==> src/rtl/astro_pkg.sv <==
// ---------------------------------------------------------------------------
// astro_pkg
// Shared types and defaults for the template-match pass sequencer.
//   sched_state_t : top-level sequencer states
//   DEF_*         : default image / window / score geometry
//   coord_t       : window-origin coordinate at default geometry
//   score_t       : match score at default width
// ---------------------------------------------------------------------------
package astro_pkg;

  typedef enum logic [2:0] {
    IDLE,
    LOAD_TMPL,
    START_WIN,
    SCAN,
    REPORT
  } sched_state_t;

  localparam int DEF_IMG_W   = 80;
  localparam int DEF_IMG_H   = 80;
  localparam int DEF_WIN     = 16;
  localparam int DEF_SCORE_W = 16;

  typedef logic [6:0]             coord_t;
  typedef logic [DEF_SCORE_W-1:0] score_t;

endpackage

==> src/rtl/match_scheduler_if.sv <==
// ---------------------------------------------------------------------------
// match_scheduler_if
// Groups the host, template-loader, window-streamer and score signals of the
// match scheduler.
//   master : host/datapath side (drives start, abort, tmpl_done, win_ack,
//            win_done, score_valid, score, result_ack)
//   slave  : scheduler side (drives busy, tmpl_start, win_en, result_valid,
//            best_score, best_x, best_y, err)
// ---------------------------------------------------------------------------
interface match_scheduler_if #(
  parameter int SCORE_W = astro_pkg::DEF_SCORE_W,
  parameter int XW      = 7,
  parameter int YW      = 7
);

  logic               start;
  logic               abort;
  logic               busy;
  logic               tmpl_start;
  logic               tmpl_done;
  logic               win_en;
  logic               win_ack;
  logic               win_done;
  logic               score_valid;
  logic [SCORE_W-1:0] score;
  logic               result_valid;
  logic               result_ack;
  logic [SCORE_W-1:0] best_score;
  logic [XW-1:0]      best_x;
  logic [YW-1:0]      best_y;
  logic               err;

  modport master (
    output start, abort, tmpl_done, win_ack, win_done, score_valid, score,
           result_ack,
    input  busy, tmpl_start, win_en, result_valid, best_score, best_x,
           best_y, err
  );

  modport slave (
    input  start, abort, tmpl_done, win_ack, win_done, score_valid, score,
           result_ack,
    output busy, tmpl_start, win_en, result_valid, best_score, best_x,
           best_y, err
  );

endinterface

==> src/rtl/best_match_tracker.sv <==
// ---------------------------------------------------------------------------
// best_match_tracker
// Holds the running minimum score with its window origin, and the raster
// x/y counters that name the window each incoming score belongs to.
//   clk, rst_n  : clock, asynchronous active-low reset
//   clear       : start of a pass; best_score to all-ones, coordinates to 0
//   score_valid : accepted score for the current raster position
//   score       : match score (lower is better)
//   best_score, best_x, best_y : current best result
// ---------------------------------------------------------------------------
module best_match_tracker #(
  parameter int SCORE_W = 16,
  parameter int XW      = 7,
  parameter int YW      = 7,
  parameter int NX      = 65
) (
  input  logic               clk,
  input  logic               rst_n,
  input  logic               clear,
  input  logic               score_valid,
  input  logic [SCORE_W-1:0] score,
  output logic [SCORE_W-1:0] best_score,
  output logic [XW-1:0]      best_x,
  output logic [YW-1:0]      best_y
);

  logic [XW-1:0] x;
  logic [YW-1:0] y;

  // Strict less-than keeps the earliest window when scores tie.
  // x wraps at the last window column and carries into y.
  always_ff @(posedge clk or negedge rst_n) begin
    if (!rst_n) begin
      best_score <= '0;
      best_x     <= '0;
      best_y     <= '0;
      x          <= '0;
      y          <= '0;
    end else if (clear) begin
      best_score <= '1;
      best_x     <= '0;
      best_y     <= '0;
      x          <= '0;
      y          <= '0;
    end else if (score_valid) begin
      if (score < best_score) begin
        best_score <= score;
        best_x     <= x;
        best_y     <= y;
      end
      if (x == XW'(NX - 1)) begin
        x <= '0;
        y <= y + 1'b1;
      end else begin
        x <= x + 1'b1;
      end
    end
  end

endmodule

==> src/rtl/match_scheduler.sv <==
// ---------------------------------------------------------------------------
// match_scheduler
// Sequences one template-match pass: pulses the template loader, enables the
// window streamer, consumes one score per window in raster order, and holds
// the minimum score and its window origin until the host acknowledges it.
//   clk, rst_n : clock, asynchronous active-low reset
//   bus        : match_scheduler_if.slave (host, loader, streamer, scores,
//                result outputs)
// ---------------------------------------------------------------------------
module match_scheduler
  import astro_pkg::*;
#(
  parameter int IMG_W   = DEF_IMG_W,
  parameter int IMG_H   = DEF_IMG_H,
  parameter int WIN     = DEF_WIN,
  parameter int SCORE_W = DEF_SCORE_W
) (
  input logic             clk,
  input logic             rst_n,
  match_scheduler_if.slave bus
);

  localparam int NX   = IMG_W - WIN + 1;
  localparam int NY   = IMG_H - WIN + 1;
  localparam int NWIN = NX * NY;
  localparam int CW   = $clog2(NWIN + 1);
  localparam int XW   = $clog2(IMG_W);
  localparam int YW   = $clog2(IMG_H);
  localparam logic [CW-1:0] NWIN_C = CW'(NWIN);

  sched_state_t  state, state_d;
  logic [CW-1:0] count, count_d;
  logic          done_seen, done_seen_d;
  logic          err_q, err_d;
  logic          tmpl_q, tmpl_d;
  logic          clear;
  logic          upd;
  logic          accept;

  logic [SCORE_W-1:0] best_score;
  logic [XW-1:0]      best_x;
  logic [YW-1:0]      best_y;

  assign accept = bus.score_valid && (count < NWIN_C);

  // State and bookkeeping registers.
  always_ff @(posedge clk or negedge rst_n) begin
    if (!rst_n) begin
      state     <= IDLE;
      count     <= '0;
      done_seen <= 1'b0;
      err_q     <= 1'b0;
      tmpl_q    <= 1'b0;
    end else begin
      state     <= state_d;
      count     <= count_d;
      done_seen <= done_seen_d;
      err_q     <= err_d;
      tmpl_q    <= tmpl_d;
    end
  end

  // Next-state logic. In SCAN a same-cycle score is counted before win_done
  // is judged. Once win_done is latched the streamer may still drain scores
  // back-to-back; the first score-less cycle with the count still short ends
  // the pass with err.
  always_comb begin
    state_d     = state;
    count_d     = count;
    done_seen_d = done_seen;
    err_d       = err_q;
    tmpl_d      = 1'b0;
    clear       = 1'b0;
    upd         = 1'b0;

    case (state)
      IDLE: begin
        if (bus.start) begin
          tmpl_d      = 1'b1;
          clear       = 1'b1;
          err_d       = 1'b0;
          count_d     = '0;
          done_seen_d = 1'b0;
          state_d     = LOAD_TMPL;
        end
      end
      LOAD_TMPL: begin
        if (bus.tmpl_done) state_d = START_WIN;
      end
      START_WIN: begin
        if (bus.win_ack) state_d = SCAN;
      end
      SCAN: begin
        if (bus.score_valid) begin
          if (accept) begin
            upd     = 1'b1;
            count_d = count + 1'b1;
          end else begin
            err_d = 1'b1;
          end
        end
        if (bus.win_done) done_seen_d = 1'b1;
        if ((bus.win_done || done_seen) && (count_d == NWIN_C)) begin
          done_seen_d = 1'b0;
          state_d     = REPORT;
        end else if (done_seen && !bus.score_valid) begin
          err_d       = 1'b1;
          done_seen_d = 1'b0;
          state_d     = REPORT;
        end
      end
      REPORT: begin
        if (bus.result_ack) state_d = IDLE;
      end
      default: state_d = IDLE;
    endcase

    // abort wins over every other event but leaves err as it was.
    if (bus.abort && (state != IDLE)) begin
      state_d     = IDLE;
      count_d     = count;
      done_seen_d = 1'b0;
      err_d       = err_q;
      tmpl_d      = 1'b0;
      clear       = 1'b0;
      upd         = 1'b0;
    end
  end

  best_match_tracker #(
    .SCORE_W (SCORE_W),
    .XW      (XW),
    .YW      (YW),
    .NX      (NX)
  ) u_tracker (
    .clk         (clk),
    .rst_n       (rst_n),
    .clear       (clear),
    .score_valid (upd),
    .score       (bus.score),
    .best_score  (best_score),
    .best_x      (best_x),
    .best_y      (best_y)
  );

  assign bus.busy         = (state != IDLE);
  assign bus.tmpl_start   = tmpl_q;
  assign bus.win_en       = (state == START_WIN);
  assign bus.result_valid = (state == REPORT);
  assign bus.err          = err_q;
  assign bus.best_score   = best_score;
  assign bus.best_x       = best_x;
  assign bus.best_y       = best_y;

endmodule

==> src/flat_wrapper.sv <==
// flat-port wrapper written by rule: the top's interface ports become plain ports
module match_scheduler_flat import astro_pkg::*;
#(
  parameter int IMG_W   = DEF_IMG_W,
  parameter int IMG_H   = DEF_IMG_H,
  parameter int WIN     = DEF_WIN,
  parameter int SCORE_W = DEF_SCORE_W
)
  (clk, rst_n, bus_start, bus_abort, bus_tmpl_done, bus_win_ack, bus_win_done, bus_score_valid, bus_score, bus_result_ack, bus_busy, bus_tmpl_start, bus_win_en, bus_result_valid, bus_best_score, bus_best_x, bus_best_y, bus_err);
  match_scheduler_if #(.SCORE_W(SCORE_W), .XW(($clog2(IMG_W))), .YW(($clog2(IMG_H)))) bus_i ();
  input logic clk;
  input logic rst_n;
  input wire logic [$bits(bus_i.start)-1:0] bus_start;
  input wire logic [$bits(bus_i.abort)-1:0] bus_abort;
  input wire logic [$bits(bus_i.tmpl_done)-1:0] bus_tmpl_done;
  input wire logic [$bits(bus_i.win_ack)-1:0] bus_win_ack;
  input wire logic [$bits(bus_i.win_done)-1:0] bus_win_done;
  input wire logic [$bits(bus_i.score_valid)-1:0] bus_score_valid;
  input wire logic [$bits(bus_i.score)-1:0] bus_score;
  input wire logic [$bits(bus_i.result_ack)-1:0] bus_result_ack;
  output wire logic [$bits(bus_i.busy)-1:0] bus_busy;
  output wire logic [$bits(bus_i.tmpl_start)-1:0] bus_tmpl_start;
  output wire logic [$bits(bus_i.win_en)-1:0] bus_win_en;
  output wire logic [$bits(bus_i.result_valid)-1:0] bus_result_valid;
  output wire logic [$bits(bus_i.best_score)-1:0] bus_best_score;
  output wire logic [$bits(bus_i.best_x)-1:0] bus_best_x;
  output wire logic [$bits(bus_i.best_y)-1:0] bus_best_y;
  output wire logic [$bits(bus_i.err)-1:0] bus_err;
  assign bus_i.start = bus_start;
  assign bus_i.abort = bus_abort;
  assign bus_i.tmpl_done = bus_tmpl_done;
  assign bus_i.win_ack = bus_win_ack;
  assign bus_i.win_done = bus_win_done;
  assign bus_i.score_valid = bus_score_valid;
  assign bus_i.score = bus_score;
  assign bus_i.result_ack = bus_result_ack;
  assign bus_busy = bus_i.busy;
  assign bus_tmpl_start = bus_i.tmpl_start;
  assign bus_win_en = bus_i.win_en;
  assign bus_result_valid = bus_i.result_valid;
  assign bus_best_score = bus_i.best_score;
  assign bus_best_x = bus_i.best_x;
  assign bus_best_y = bus_i.best_y;
  assign bus_err = bus_i.err;
  match_scheduler #(.IMG_W(IMG_W), .IMG_H(IMG_H), .WIN(WIN), .SCORE_W(SCORE_W)) u_core (.clk(clk), .rst_n(rst_n), .bus(bus_i));
endmodule
==> config.mk <==
export PLATFORM = asap7
export DESIGN_NAME = match_scheduler_flat
export DESIGN_NICKNAME = d
export VERILOG_FILES = /design/src/rtl/astro_pkg.sv /design/src/rtl/match_scheduler_if.sv /design/src/rtl/best_match_tracker.sv /design/src/rtl/match_scheduler.sv /design/src/flat_wrapper.sv
export SDC_FILE = /design/constraint.sdc
export NUM_CORES = 1
export LEC_CHECK = 0
export BUFFER_PORTS_ARGS = -buffer_cell BUFx2_ASAP7_75t_R
export CORE_MARGIN = 2
export CORE_UTILIZATION = 52
export CORNER = BC
export CTS_BUF_LIST = BUFx2_ASAP7_75t_R
export CTS_CLUSTER_SIZE = 12
export DETAILED_ROUTE_END_ITERATION = 10
export PLACE_DENSITY = 0.88
export SKIP_CTS_REPAIR_TIMING = 1
export SYNTH_ARGS = -nofsm -noshare
export SYNTH_HDL_FRONTEND = slang
export SYNTH_SLANG_ARGS = --single-unit
==> constraint.sdc <==
# times in ps, capacitances in fF
create_clock -name clk -period 235 [get_ports clk]
set_clock_uncertainty 15 [all_clocks]
set_input_delay 58.75 -clock clk [delete_from_list [all_inputs] [get_ports clk]]
set_output_delay 58.75 -clock clk [all_outputs]
set_load 2 [all_outputs]
# Word-level counts from Yosys, hierarchy flattened

Cells that the tools add are included.

Logic and storage cells: 93
Output and inout bits: 35
Input port bits: 25
Register bits: 63

Equality and inequality tests: 13
Reductions and logical operators: 18
Mux-type cells: 46
$lt $le $gt $ge: 2
$add $sub $neg: 3
Bitwise gates (word level): 1

Operators with widths:

| cell                                                                     | number |
|---|---|
| 7-bit 2-to-1 mux                                                         | 12 |
| 13-bit 2-to-1 mux                                                        | 4 |
| 16-bit 2-to-1 mux                                                        | 3 |
| 13-bit case mux with 2 select lines                                      | 1 |
| 3-bit 2-to-1 mux                                                         | 7 |
| 16-bit less-than comparator                                              | 1 |
| 1-bit 2-to-1 mux                                                         | 16 |
| 3-bit case mux with 5 select lines                                       | 1 |
| 7-bit by 1-bit adder with 7-bit output (second input constant)           | 2 |
| 13-bit by 1-bit adder with 13-bit output (second input constant)         | 1 |
| 13-bit equality test (second input constant)                             | 1 |
| 13-bit less-than comparator (second input constant)                      | 1 |
| 3-bit by 2-bit inequality test with 1-bit output (second input constant) | 4 |
| 2-bit nonzero test                                                       | 4 |
| 7-bit equality test (second input constant)                              | 1 |
| 3-bit by 2-bit equality test with 1-bit output (second input constant)   | 2 |
| 3-bit AND reduction                                                      | 2 |
| 3-bit nonzero test                                                       | 2 |
| 5-bit by 2-bit inequality test with 1-bit output (second input constant) | 1 |
| 5-bit AND reduction                                                      | 1 |
| 1-bit logical AND                                                        | 4 |
| 4-bit by 1-bit inequality test with 1-bit output (second input constant) | 1 |
| 1-bit case mux with 2 select lines                                       | 2 |
| 2-bit AND reduction                                                      | 2 |
| 7 further kinds                                                          | 7 |

# Longest topological paths before layout

Word-level depth: 10
Gate-level depth with buffers: 10
Gate-level depth less buffers: 8

# By module

A second synthesis with hierarchy kept.

Cell total of the unflattened synthesis: 362
Area, all modules: 54.106 µm²

By module, submodules not included:

| module             | sequential area each (µm²) | cells each | area an instance (µm²) | times used |
|---|---|---|---|---|
| best_match_tracker | 16.680                     | 199        | 32.645                 | 1 |
| match_scheduler    | 7.203                      | 163        | 21.462                 | 1 |

# Worst setup path after synthesis

Ideal clock, no wire load.

Path type: register to register
Start: reg u_core.count[9]
End: reg u_core.u_tracker.y[4]
Slack: -32.4 ps
Data arrival time: 237.9 ps
Library setup time: 14.6 ps
Clock period less this slack: 267.4 ps
Stages on the path, launching flop included: 8
Path buffers: 0
Required time: 205.4 ps
Path through: DFFASRHQNx1 AND4x1 NOR2x1 OR4x2 AO21x2 OR5x1 XNOR2x1 AND2x4

Cells in the longest elaborated chain, start to end: 8

RTL lines:

| item                          | line                     | source |
|---|---|---|
| from (decl)                   | match_scheduler.sv:32    | `logic [CW-1:0] count, count_d;` |
| from (signal assigned)        | match_scheduler.sv:56    | `count <= count_d;` |
| 13-bit less-than comparator   | match_scheduler.sv:44    | `assign accept = bus.score_valid && (count < NWIN_C);` |
| 1-bit logical AND             | match_scheduler.sv:44    |  |
| 1-bit 2-to-1 mux              | match_scheduler.sv:95    | `if (accept) begin` |
| 1-bit 2-to-1 mux              | match_scheduler.sv:94    | `if (bus.score_valid) begin` |
| 1-bit 2-to-1 mux              | match_scheduler.sv:76    | `case (state)` |
| 1-bit 2-to-1 mux              | match_scheduler.sv:119   | `if (bus.abort && (state != IDLE)) begin` |
| 2-bit nonzero test (no line)  | n/a                      |  |
| 2-bit AND reduction (no line) | n/a                      |  |
| to (signal assigned)          | best_match_tracker.sv:53 | `y <= y + 1'b1;` |
| to (decl)                     | best_match_tracker.sv:28 | `logic [YW-1:0] y;` |

Every way passes these cells.
A chain may end at the register's enable or synchronous reset.

# Final worst setup path

Start: reg u_core.count[0]
End: reg u_core.state[0]

Cells in the longest elaborated chain, start to end: 10
Elaborated cells between the ends (all ways): 13
Those cells by class: add/sub: 1; order compare: 1; eq/ne: 2; mux: 6; reduce/logical: 3

RTL lines:

| item                               | line                   | source |
|---|---|---|
| 13-bit less-than comparator        | match_scheduler.sv:44  |  |
| 1-bit logical AND                  | match_scheduler.sv:44  |  |
| 13-bit 2-to-1 mux                  | match_scheduler.sv:95  |  |
| 13-bit 2-to-1 mux (*)              | match_scheduler.sv:94  |  |
| 13-bit 2-to-1 mux (*)              | match_scheduler.sv:76  |  |
| 13-bit equality test (*)           | match_scheduler.sv:103 | `if ((bus.win_done \|\| done_seen) && (count_d == NWIN_C)) begin` |
| 1-bit logical AND (*)              | match_scheduler.sv:103 |  |
| 3-bit 2-to-1 mux                   | match_scheduler.sv:103 |  |
| 3-bit case mux with 5 select lines | match_scheduler.sv:76  |  |
| 3-bit 2-to-1 mux                   | match_scheduler.sv:119 |  |
| to (signal assigned)               | match_scheduler.sv:55  | `state <= state_d;` |
| to (decl)                          | match_scheduler.sv:31  | `sched_state_t state, state_d;` |

Mark *: on every way between the ends. The rest lies on a longest branch, timed or not. The select of a mux whose other input is x is not followed.

==> out/metrics.yaml <==
status: "finished, violations left"
violations: "negative setup slack"
ys_types: 41
crit_fanout: 5
grt.overflow.total: 0
crit_end: "u_core.state[0]"
cts_buffers: 9
nets: 627
crit_path_start_kind: "flop"
worst_r2r_startpoint: "u_core.count[0]"
viasPerCell: 7.11
area.growth.synth_to_final_pct: 30.5
ys_seq_area_share_pct: 42.2
die_area_um2: 208
grt_max_degree: 33
cts_tree: "done"
ir_drop_uv: 11000
dp.cells: 652
timing.rr.end: "u_core.state[0]"
gp_congestion: 0.605
worst-slew-pin-transition_ps: 52.0
cp-end-kind: "flop"
post-route-period-util_pct: 110
period_needed_ps: 258
cts_sinks: 63
crit_start: "u_core.count[0]"
rsz0062_at_grt: "yes"
die_y_um: 14.4
clk_latency_ps: 47
synthCells: 405
yosys.area_share.simple_pct: 17.2
instances_no_fill: 683
fill_cells: 489
drtIter0Drc: 89
vias: 4857
track_usage_pct: 7.62
cts_buffer_depth: 2
holdCritPathClass: "input pin to flop"
synth-xor-area-share_pct: 2.01
synthAdderAreaFrac_pct: 0.464
wl_mm: 1.36
hold_violations: 0
cp.arrival_ps: 276
syn_area_per_cell_um2: 0.140
num_rows: 38
final_cell_mix: "70 x BUFx3, 67 x BUFx2, 63 x DFFASRHQNx1, 63 x TIEHIx1, 59 x INVx1"
worstSetupPathType: "flop to flop"
port_buffers: 59
p_leak_uw: 0.0452
power_density_nw_per_um2: 21100
r2r_slack_ps: -23
grt_pass1_vias: 4356
dpl.hpwl_mm: 1.02
ios: 60
netlist_area_um2: 56.6
cts_root_buffer: "BUFx2"
slew_headroom_pct: 83.7
cap_violations: 0
coreArea_um2: 106
required_ps: 253
first_pass_iters: 4
synth-seq-cells: 63
dpl-instance-area_um2: 70.8
die_x_um: 14.4
cts.htree.levels: 3
synth-compound-area-share_pct: 29.7
antenna_cells: 0
setup_violations: 49
path_clk_slew_ps: 25
maxSlewViolCount: 0
rr_worst_depth: 8
drc: 0
final_area_um2: 73.8
worst_slack_ps: -23.0
fin_util_pct: 69.4
synth_comb_area_leader: "compound AO/OA/AOI/OAI gates"
fmax_mhz: 3880
drive_gt1_share_pct: 42.5
grt_pass1_wl_mm: 2.12
start_util_pct: 53.2
wire_per_inst_um: 1.98
final_common_cell: "BUFx3"
yosysWarningCount: 1
ant_nets: 0
cells by family (layout without fill, tap and decap cells):
| group | Yosys count | in the layout |
|---|---|---|
| xor gates and xnor gates | 7 | 7 |
| and+or+nand+nor | 102 | 102 |
| other | 1 | 63 |
| adders and majority gates | 2 | 2 |
| DFF | 63 | 63 |
| buffers and inverters | 84 | 224 |
| AOI/OAI and AO/OA | 146 | 146 |
cell usage after synthesis (all sizes together):
library cell	n	share of area [%]
AND2	14	2.3
AND3	14	2.2
AND4	9	1.6
AND5	4	0.82
AO21	26	4.0
AO211	1	0.41
AO22	5	1.2
AO221	16	4.1
AO32	1	0.21
AOI21	8	1.6
AOI22	3	0.77
AOI221	1	0.36
BUF	20	3.3
DFFASRHQN	63	42
INV	64	5.0
MAJ	2	0.46
NAND2	9	1.6
NOR2	9	1.4
NOR3	1	0.28
OA21	43	7.8
OA211	8	1.6
OA22	1	0.26
OA222	1	0.31
OA31	1	0.39
OAI21	27	5.6
OAI22	4	1.0
OR2	6	0.93
OR3	19	2.9
OR4	13	2.4
OR5	4	0.82
TIEHI	1	0.077
XNOR2	7	2.0
routing by layer:
layer	track usage (%)	part of all wire, %	vias up	wire length [um]
M5	1.85	2.7	0	36
M7	0	0	-	0
M6	0	0	0	0
M4	2.73	14	39	185
M3	15.2	50	422	673
M2	17.4	34	2622	459
M1	-	-	1774	-
flip-flops by register name, indices dropped and copies added, names as in the netlist:
name	count
u_core.done_seen	1
u_core.u_tracker.best_x	7
u_core.u_tracker.y	7
u_core.bus.err	1
u_core.count	13
u_core.state	3
u_core.u_tracker.best_y	7
u_core.u_tracker.best_score	16
u_core.bus.tmpl_start	1
u_core.u_tracker.x	7
how the worst min path moves through the flow:
stage	slack (ps)	cells past startpoint	startpoint	to
6_report	10	2	bus_score[12]	u_core.u_tracker.best_score[12]
5_1_grt	6	2	bus_score[0]	u_core.u_tracker.best_score[0]
4_1_cts	-2	1	rst_n	u_core.state[1]
3_5_place_dp	29	1	u_core.done_seen	u_core.done_seen
3_3_place_gp	30	1	u_core.done_seen	u_core.done_seen
2_1_floorplan	27	0	rst_n	u_core.bus.err
where the power goes:
group	switching [uW]	internal (uW)
logic	418	426
registers	75.2	418
clock network	158	65.0
cell type report:
cell class	count	area, um2	area share [%]
Clock buffer	9	0.656	0.889
Clock inverter	7	0.496	0.671
Inverter	64	2.89	3.91
Multi-Input combinational cell	257	28.3	38.3
Sequential cell	63	23.9	32.3
Tap cell	76	2.22	3.00
Tie cell	63	2.76	3.73
Timing Repair Buffer	144	12.7	17.1
critical path, stage by stage, from the launching register on:
cell and delay (ps):
DFFASRHQNx1 56, BUFx3 21, NOR2x1 10, AND5x1 33, AND5x1 31, AO21x1 14, AND5x2 32, OA211x2 21
AO21x1 11
per-stage QoR:
step / total power, uW / TNS [ps] / hold WS [ps] / setup slack [ps]
floorplan: 1080 / -624 / 26.8 / -26.1
global placement: 1280 / -776 / 29.6 / -21.6
detailed placement: 1300 / -931 / 29.4 / -25.6
CTS: 1510 / -521 / -1.53 / -26.8
global route: 1610 / -919 / 5.98 / -28.0
finish: 1560 / -667 / 10.5 / -23.0
(Power assumes the default switching activity.)
